## config.mk

```make
export PLATFORM = asap7
export DESIGN_NAME = regfile_seq
export DESIGN_NICKNAME = d
export VERILOG_FILES = /design/src/rtl/regfile_seq.sv
export SDC_FILE = /design/constraint.sdc
export NUM_CORES = 1
export LEC_CHECK = 0
export BUFFER_PORTS_ARGS = -buffer_cell BUFx3_ASAP7_75t_R
export CAP_MARGIN = 20
export CORE_UTILIZATION = 62
export CORNER = BC
export CTS_BUF_LIST = BUFx8_ASAP7_75t_R
export DETAILED_ROUTE_END_ITERATION = 8
export HOLD_SLACK_MARGIN = 2.0
export PLACE_DENSITY = 0.95
export SLEW_MARGIN = 20
export SYNTH_ARGS = -nofsm -noshare
export SYNTH_HDL_FRONTEND = slang
export SYNTH_SLANG_ARGS = --single-unit
```

## constraint.sdc

```tcl
# times in ps, capacitances in fF
create_clock -name clk -period 370 [get_ports clk]
set_clock_uncertainty 10 [all_clocks]
set_input_delay 55.5 -clock clk [delete_from_list [all_inputs] [get_ports clk]]
set_output_delay 55.5 -clock clk [all_outputs]
set_load 0.5 [all_outputs]
```

## src/rtl/regfile_seq.sv

```systemverilog
// regfile_seq: command sequencer on the initiator side of an 8x8 register file.
// It takes one register-transfer command at a time, reads the sources, computes
// an 8-bit result, writes it back and reports completion on a one-cycle pulse.
//
// Handshake: a command transfers on a rising edge where cmd_valid && cmd_ready.
// cmd_ready is decoded from state and is high only in IDLE. There is no input
// buffering and no response backpressure; rsp_valid is a single-cycle pulse.
//
// Ports:
//   clk, rst_n                       clock, asynchronous active-low reset
//   cmd_valid / cmd_ready            command handshake
//   cmd_op[2:0]                      000 ADD 001 SUB 010 AND 011 OR
//                                    100 XOR 101 MOV 110 LDI 111 RD
//   cmd_rd, cmd_rs1, cmd_rs2         destination / source register addresses
//   cmd_imm                          immediate for LDI
//   rf_read_port_1/2                 register-file read addresses (registered)
//   rf_read_data_1/2                 read data, valid one cycle after the ports
//   rf_write_port_1, rf_write_data   write address / data (registered)
//   rf_write_enable                  write strobe (registered)
//   rsp_valid, rsp_data              completion pulse and result
//   rsp_zero, rsp_carry              result == 0, carry/borrow
//   state_dbg[2:0]                   current FSM state: 0 IDLE, 1 READ, 2 CAPT,
//                                    3 WRITE, 4 RESP, 5 INIT
//
// Optional feature: define REGFILE_SEQ_SCRUB_EN to zero all eight registers
// (addresses 0..7, one per cycle) after every reset before accepting commands.

module regfile_seq #(
  parameter int DATA_W = 8,
  parameter int ADDR_W = 3
) (
  input  logic              clk,
  input  logic              rst_n,
  input  logic              cmd_valid,
  output logic              cmd_ready,
  input  logic [2:0]        cmd_op,
  input  logic [ADDR_W-1:0] cmd_rd,
  input  logic [ADDR_W-1:0] cmd_rs1,
  input  logic [ADDR_W-1:0] cmd_rs2,
  input  logic [DATA_W-1:0] cmd_imm,
  output logic [ADDR_W-1:0] rf_read_port_1,
  output logic [ADDR_W-1:0] rf_read_port_2,
  output logic [ADDR_W-1:0] rf_write_port_1,
  output logic [DATA_W-1:0] rf_write_data,
  output logic              rf_write_enable,
  input  logic [DATA_W-1:0] rf_read_data_1,
  input  logic [DATA_W-1:0] rf_read_data_2,
  output logic              rsp_valid,
  output logic [DATA_W-1:0] rsp_data,
  output logic              rsp_zero,
  output logic              rsp_carry,
  output logic [2:0]        state_dbg
);

  typedef enum logic [2:0] {
    S_IDLE  = 3'd0,
    S_READ  = 3'd1,
    S_CAPT  = 3'd2,
    S_WRITE = 3'd3,
    S_RESP  = 3'd4,
    S_INIT  = 3'd5
  } state_t;

  localparam logic [2:0] OP_ADD = 3'b000;
  localparam logic [2:0] OP_SUB = 3'b001;
  localparam logic [2:0] OP_AND = 3'b010;
  localparam logic [2:0] OP_OR  = 3'b011;
  localparam logic [2:0] OP_XOR = 3'b100;
  localparam logic [2:0] OP_MOV = 3'b101;
  localparam logic [2:0] OP_LDI = 3'b110;
  localparam logic [2:0] OP_RD  = 3'b111;

`ifdef REGFILE_SEQ_SCRUB_EN
  localparam state_t RESET_STATE = S_INIT;
`else
  localparam state_t RESET_STATE = S_IDLE;
`endif

  state_t            state;
  logic [2:0]        op_q;
  logic [ADDR_W-1:0] rd_q;
  logic              carry_q;   // flag for the result held in rf_write_data

`ifdef REGFILE_SEQ_SCRUB_EN
  // Bit ADDR_W set means all registers have been scrubbed.
  logic [ADDR_W:0]   scrub_cnt;
`endif

  logic [DATA_W-1:0] alu_res;
  logic              alu_carry;
  logic [DATA_W:0]   sum_ext;
  logic [DATA_W:0]   diff_ext;

  assign cmd_ready = (state == S_IDLE);
  assign state_dbg = state;

  // Extending both operands by a zero bit makes bit DATA_W the carry for the
  // sum and the borrow (rs1 < rs2) for the difference.
  assign sum_ext  = {1'b0, rf_read_data_1} + {1'b0, rf_read_data_2};
  assign diff_ext = {1'b0, rf_read_data_1} - {1'b0, rf_read_data_2};

  always_comb begin
    alu_res   = '0;
    alu_carry = 1'b0;
    case (op_q)
      OP_ADD: begin
        alu_res   = sum_ext[DATA_W-1:0];
        alu_carry = sum_ext[DATA_W];
      end
      OP_SUB: begin
        alu_res   = diff_ext[DATA_W-1:0];
        alu_carry = diff_ext[DATA_W];
      end
      OP_AND:  alu_res = rf_read_data_1 & rf_read_data_2;
      OP_OR:   alu_res = rf_read_data_1 | rf_read_data_2;
      OP_XOR:  alu_res = rf_read_data_1 ^ rf_read_data_2;
      OP_MOV:  alu_res = rf_read_data_1;
      default: alu_res = rf_read_data_1;
    endcase
  end

  always_ff @(posedge clk or negedge rst_n) begin
    if (!rst_n) begin
      state           <= RESET_STATE;
      op_q            <= '0;
      rd_q            <= '0;
      carry_q         <= 1'b0;
      rf_read_port_1  <= '0;
      rf_read_port_2  <= '0;
      rf_write_port_1 <= '0;
      rf_write_data   <= '0;
      rf_write_enable <= 1'b0;
      rsp_valid       <= 1'b0;
      rsp_data        <= '0;
      rsp_zero        <= 1'b0;
      rsp_carry       <= 1'b0;
`ifdef REGFILE_SEQ_SCRUB_EN
      scrub_cnt       <= '0;
`endif
    end else begin
      case (state)
        S_IDLE: begin
          if (cmd_valid) begin
            op_q <= cmd_op;
            rd_q <= cmd_rd;
            if (cmd_op == OP_LDI) begin
              // LDI needs no read: write the immediate straight away.
              rf_write_port_1 <= cmd_rd;
              rf_write_data   <= cmd_imm;
              rf_write_enable <= 1'b1;
              carry_q         <= 1'b0;
              state           <= S_WRITE;
            end else begin
              // Ports are presented in READ with write-enable low; they then
              // hold until the next read command.
              rf_read_port_1 <= cmd_rs1;
              rf_read_port_2 <= cmd_rs2;
              state          <= S_READ;
            end
          end
        end
        S_READ: state <= S_CAPT;
        S_CAPT: begin
          if (op_q == OP_RD) begin
            rsp_valid <= 1'b1;
            rsp_data  <= rf_read_data_1;
            rsp_zero  <= (rf_read_data_1 == '0);
            rsp_carry <= 1'b0;
            state     <= S_RESP;
          end else begin
            rf_write_port_1 <= rd_q;
            rf_write_data   <= alu_res;
            rf_write_enable <= 1'b1;
            carry_q         <= alu_carry;
            state           <= S_WRITE;
          end
        end
        S_WRITE: begin
          rf_write_enable <= 1'b0;
          rsp_valid       <= 1'b1;
          rsp_data        <= rf_write_data;
          rsp_zero        <= (rf_write_data == '0);
          rsp_carry       <= carry_q;
          state           <= S_RESP;
        end
        S_RESP: begin
          rsp_valid <= 1'b0;
          state     <= S_IDLE;
        end
        S_INIT: begin
`ifdef REGFILE_SEQ_SCRUB_EN
          if (!scrub_cnt[ADDR_W]) begin
            rf_write_port_1 <= scrub_cnt[ADDR_W-1:0];
            rf_write_data   <= '0;
            rf_write_enable <= 1'b1;
            scrub_cnt       <= scrub_cnt + 1'b1;
          end else begin
            rf_write_enable <= 1'b0;
            state           <= S_IDLE;
          end
`else
          state <= S_IDLE;
`endif
        end
        default: state <= S_IDLE;
      endcase
    end
  end

endmodule

```

[Word-level counts from Yosys, hierarchy flattened]
Cells that the tools add are included.
Word-level totals
  register bits: 39
  bits in latches: 0
  memory bits (writable): 0
  ROM bits: 0
  input bits: 39
  output and inout port bits: 33
  logic and storage cells: 77
  memories: 0
Operators by class
  add/subtract/negate cells: 2
  multipliers: 0
  divide/modulo/power cells: 0
  $lt $le $gt $ge: 0
  eq/ne operators: 14
  shift operators: 0
  multiplexer cells: 30
  bitwise gates (word level): 4
  reduce and logical (&&, ||, !) cells: 14
Operators with widths (number)
  8-bit one-hot mux with 5 select lines: 1
  8-bit two-way mux: 4
  8-bit one-hot mux with 2 select lines: 2
  8-bit logical NOT: 2
  3-bit two-way mux: 5
  3-bit by 2-bit == test with 1-bit output (second input constant): 4
  3-bit == test (second input constant): 4
  3-bit one-hot mux with 4 select lines: 1
  8-bit by 8-bit adder with 9-bit output: 1
  1-bit two-way mux: 9
  8-bit by 8-bit subtractor with 9-bit output: 1
  8-bit bitwise AND: 1
  8-bit OR: 1
  1-bit one-hot mux with 2 select lines: 4
  4-bit AND reduction: 2
  8-bit bitwise XOR: 1
  3-bit by 1-bit == test with 1-bit output (second input constant): 2
  3-bit logical NOT: 2
  2-bit != test (second input constant): 3
  1-bit one-hot mux with 3 select lines: 2
  3-bit one-hot mux with 2 select lines: 1
  2-bit AND reduction: 3
  3-bit nonzero test: 2
  2-bit nonzero test: 2
  other kinds (4): 4

[Depth between registers and ports, before layout]
  word-level depth: 4
  mapped depth: 10
  mapped depth without buffers: 9

[Worst setup path after synthesis]
Ideal clock, no wire load.
  path kind: input to register
  from: input rf_read_data_2[0]
  to: register rf_write_data[6]
  library setup time: 5.9 ps
  data arrival time: 263.3 ps
  data required time: 354.1 ps
  setup slack: 90.8 ps
  cell stages on the path: 10
  path buffers: 1
  cell sequence: BUFx2 AND2x2 FAx1 INVx1 MAJx2 OA211x2 OR4x1 XNOR2x1 AO221x1 OA211x2
Between the ends
  longest elaborated chain between the ends: 4
  elaborated cells on any way between the ends: 5
RTL lines
  start, declared: line 47  | input logic [DATA_W-1:0] rf_read_data_2,
  8-bit by 8-bit subtractor with 9-bit output or 8-bit by 8-bit adder with 9-bit output (tied branches): line 100, 99
  8-bit one-hot mux with 5 select lines *: line 105  | case (op_q)
  8-bit two-way mux *: line 164  | if (op_q == OP_RD) begin
  8-bit one-hot mux with 2 select lines *: line 141  | case (state)
  end signal, assigned: line 149  | rf_write_data <= cmd_imm;
  end signal, assigned: line 172  | rf_write_data <= alu_res;
  end, declared: line 44  | output logic [DATA_W-1:0] rf_write_data,
Mark *: on every way between the ends. The rest lies on a longest branch, timed or not. The select of a mux whose other input is x is not followed.
A chain may end at the register's enable or synchronous reset.

[Final worst setup path]
  from: register state[0] (netlist: state_dbg[0])
  to: register rf_write_data[6]
Between the ends
  longest elaborated chain between the ends: 3
  elaborated cells on any way between the ends: 8
RTL lines
  start, declared: line 79  | state_t state;
  start signal, assigned: line 124  | state <= RESET_STATE;
  start signal, assigned: line 152  | state <= S_WRITE;
  start signal, assigned: line 158  | state <= S_READ;
  3-bit by 2-bit == test with 1-bit output or 3-bit logical NOT (tied branches): line 141
  2-bit != test (no line) (tied with other cells)
  4-bit AND reduction (no line)
Parallel ways exist; a longest one is shown, timed or not.

==> impl_metrics.csv <==
group,metric,value,unit
timing,grt_setup_unrepaired,"no",
final_layout,syn_to_final_growth,19.57,%
synthesis,ys_types,41,
detailed_routing,vias,3853,
detailed_routing,drc,0,
setup_path,crit_top_cell,"OR3x1",
clock_tree,root_buffer,"BUFx8",
clock_tree,cts_sinks,39,
timing,relSlewSlack,0.7375,
timing,hold_violations,0,
setup_path,r2r.worst_path.cells,6,
setup_path,end_kind,"flip-flop",
final_layout,layout_common_cells,"BUFx3 (74), INVx1 (57), DFFASRHQNx1 (39), TIEHIx1 (39), AO21x1 (28)",
synthesis,synth_top_area_cell,"DFFASRHQNx1",
synthesis,async_flop_share,1.000,
floorplan,die_y,10.66,um
timing,period_share,0.8060,
synthesis,yosys.area_share.simple,0.1994,
detailed_routing,firstDrtPassIters,4,
detailed_routing,routed_wl,1023,um
synthesis,synth-seq-cells,39,
clock_tree,cts_tree,"done",
setup_path,critical_path_arrival,320,ps
power,power.total,1172,uW
power,leakagePower,0.03007,uW
synthesis,yosys-top-cells-area,"DFFASRHQNx1 (32%), OA211x2 (5.8%), INVx1 (5.4%), AO21x1 (5.3%), AOI21x1 (4.3%)",
clock_tree,cts_resized,0,
power,vdd_ir_drop_max,5339,uV
placement,portBuffers,71,
detailed_routing,routedWlPerCell,1.938,um
clock_tree,cts.clk_slew.worst_paths,13,ps
final_layout,num_antenna_cells,0,
synthesis,synth.avg_cell_area,0.1257,um2
run,cap_viol_max_count,0,
clock_tree,cts_buffer_depth,2,
floorplan,start_util,0.6470,
synthesis,synth_cells,370,
setup_path,worstPathMaxFanout,16,
setup_path,cp_top_family,"simple AND/OR/NAND/NOR gates",
final_layout,final_nets,506,
timing,min_period,298.2,ps
setup_path,cpPeakStageDelay,59,ps
global_routing,grt_pass1_vias,3491,
setup_path,startpoint_type,"flip-flop",
floorplan,die_w,10.66,um
power,powerDensity,21080,mW/mm2
final_layout,final_common_cell,"BUFx3",
setup_path,cp_slowest_cell,"DFFASRHQNx1",
final_layout,seq_area,14.78,um2
synthesis,synth_flop_cell,"DFFASRHQNx1",
timing,setup_viol,0,
clock_tree,clock_latency,37,ps
worst_hold_path,hp-class,"input port to asynchronous set/reset pin",
setup_path,timing_worst_setup_path_type,"flip-flop to flip-flop",
global_routing,grt_max_degree,40,
floorplan,rows,31,
placement,gp_congestion,0.5502,
synthesis,ys_seq_area_frac,0.3180,
floorplan,io_pins,72,
setup_path,crit_cells,6,
setup_path,path_buf_inv,0,
timing,worstMarginPinSlew,83.99,ps
clock_tree,numCtsBuffers,5,
final_layout,drive_above_1_share,0.3798,
timing,slew_violations,0,
global_routing,grt_use_total,0.1130,
clock_tree,h-tree-depth,2,
floorplan,core,71.86,um2
synthesis,synth_compound_area_frac,0.3079,
timing,clock.fmax,3353,MHz
detailed_routing,dr.first_iter.drc_count,80,
synthesis,synth.top_cell.area_share,0.3180,
detailed_routing,routed_via_density,7.297,
global_routing,grt_overflow,0,
global_routing,grt_pass1_wl,1665,um
run_status,status,"completed",
setup_path,crit_required,392,ps
final_layout,fill_cells,363,
synthesis,yosys.area_share.adder,0.03700,
detailed_routing,antenna_left,0,
setup_path,crit_chain,"AND2x2 -> NAND2x2 -> NOR2x1 -> OR3x1 -> OR3x1 -> OA211x2",
synthesis,synth_comb_area_leader,"compound AO/OA/AOI/OAI gates",
floorplan,die_area,113.6,um2
synthesis,yosys_warnings,1,
clock_tree,ctsHoldBuffers,0,
timing,fin_setup_tns,0,ps
clock_tree,postCtsSetupBuffers,0,
placement,hpwl,806.3,um
synthesis,netlist_area,46.50,um2
final_layout,utilization,0.7736,
final_layout,multi_input_area,27.10,um2
synthesis,synthXorXnorAreaFrac,0.03857,
-- worst paths after layout --
path	from	endpoint	slack, ps
hold reg to reg	rf_write_port_1[0]	rf_write_port_1[0]	30
hold / removal	rst_n	rf_read_port_1[0]	19
setup / recovery	state_dbg[0]	rf_write_data[6]	72
min in group clk	cmd_rs2[1]	rf_read_port_2[1]	19
setup reg to reg	state_dbg[0]	rf_write_data[6]	72
max in group asynchronous	rst_n	rf_write_data[3]	313
-- routing by layer --
layer  track usage  wire (um)
M6               0          0
M5         0.03376         46
M2          0.2570        317
M3          0.2283        508
M7               0          0
M4         0.03354        151
-- cells in the mapped netlist (6+ instances only) --
master and count:
XNOR2x2 6, BUFx2 18, AO221x1 9, OA211x2 23
DFFASRHQNx1 39, AO32x1 6, AOI21x1 17, OR3x1 8
INVx1 57, OAI21x1 7, OA21x2 17, OR2x2 9
NOR2x1 16, AND2x2 15, AND3x1 22, NAND2x1 14
AO21x1 28, MAJx2 10
-- report_power, final --
| group | internal, uW | total, uW | leakage [uW] | switching, uW |
|---|---|---|---|---|
| Sequential | 277 | 342 | 0.00457 | 65.2 |
| Combinational | 363 | 705 | 0.0246 | 341 |
| Clock | 65.6 | 126 | 0.000924 | 59.9 |
-- kinds of logic (layout without fill, tap and decap cells) --
family,count (synthesis),in the layout
compound gates,124,124
xor+xnor,11,11
fa+ha+maj,12,12
buf+inv,83,141
flops,39,39
other cells,1,39
simple gates,100,100
-- worst register-to-register path, delay by kind of cell, from the launching register on --
kind	cells	stage delay, ps
flops	1	59
simple gates	5	198
compound gates	1	27
-- cell type report --
class | count | area share
well taps | 62 | 0.03252
clock buffers | 5 | 0.01574
multi-input cells | 247 | 0.4875
flip-flops and latches | 39 | 0.2659
inverters | 59 | 0.04694
clock inverters | 3 | 0.004196
tie cells | 39 | 0.03068
repair buffers | 74 | 0.1164
-- state kept, by name, indices dropped and copies added (netlist names) --
| name | cells |
|---|---|
| carry_q | 1 |
| rf_read_port_1 | 3 |
| rsp_carry | 1 |
| rsp_data | 8 |
| rsp_valid | 1 |
| rf_read_port_2 | 3 |
| rsp_zero | 1 |
| rd_q | 3 |
| state_dbg | 3 |
| rf_write_enable | 1 |
| rf_write_port_1 | 3 |
| op_q | 3 |
| rf_write_data | 8 |
-- metrics by stage --
stage / std cells / hold WS (ps) / worst slack (ps) / instance area [um2]
2_1_floorplan: 408 / 28.04 / 90.80 / 48.16
3_3_place_gp: 520 / 30.09 / 88.80 / 54.49
3_5_place_dp: 520 / 30.07 / 83.73 / 54.49
4_1_cts: 528 / 19.94 / 78.92 / 55.59
5_1_grt: 528 / 19.42 / 66.93 / 55.59
6_report: 528 / 19.45 / 71.80 / 55.59
No activity file was read; power rests on OpenSTA's default activity.
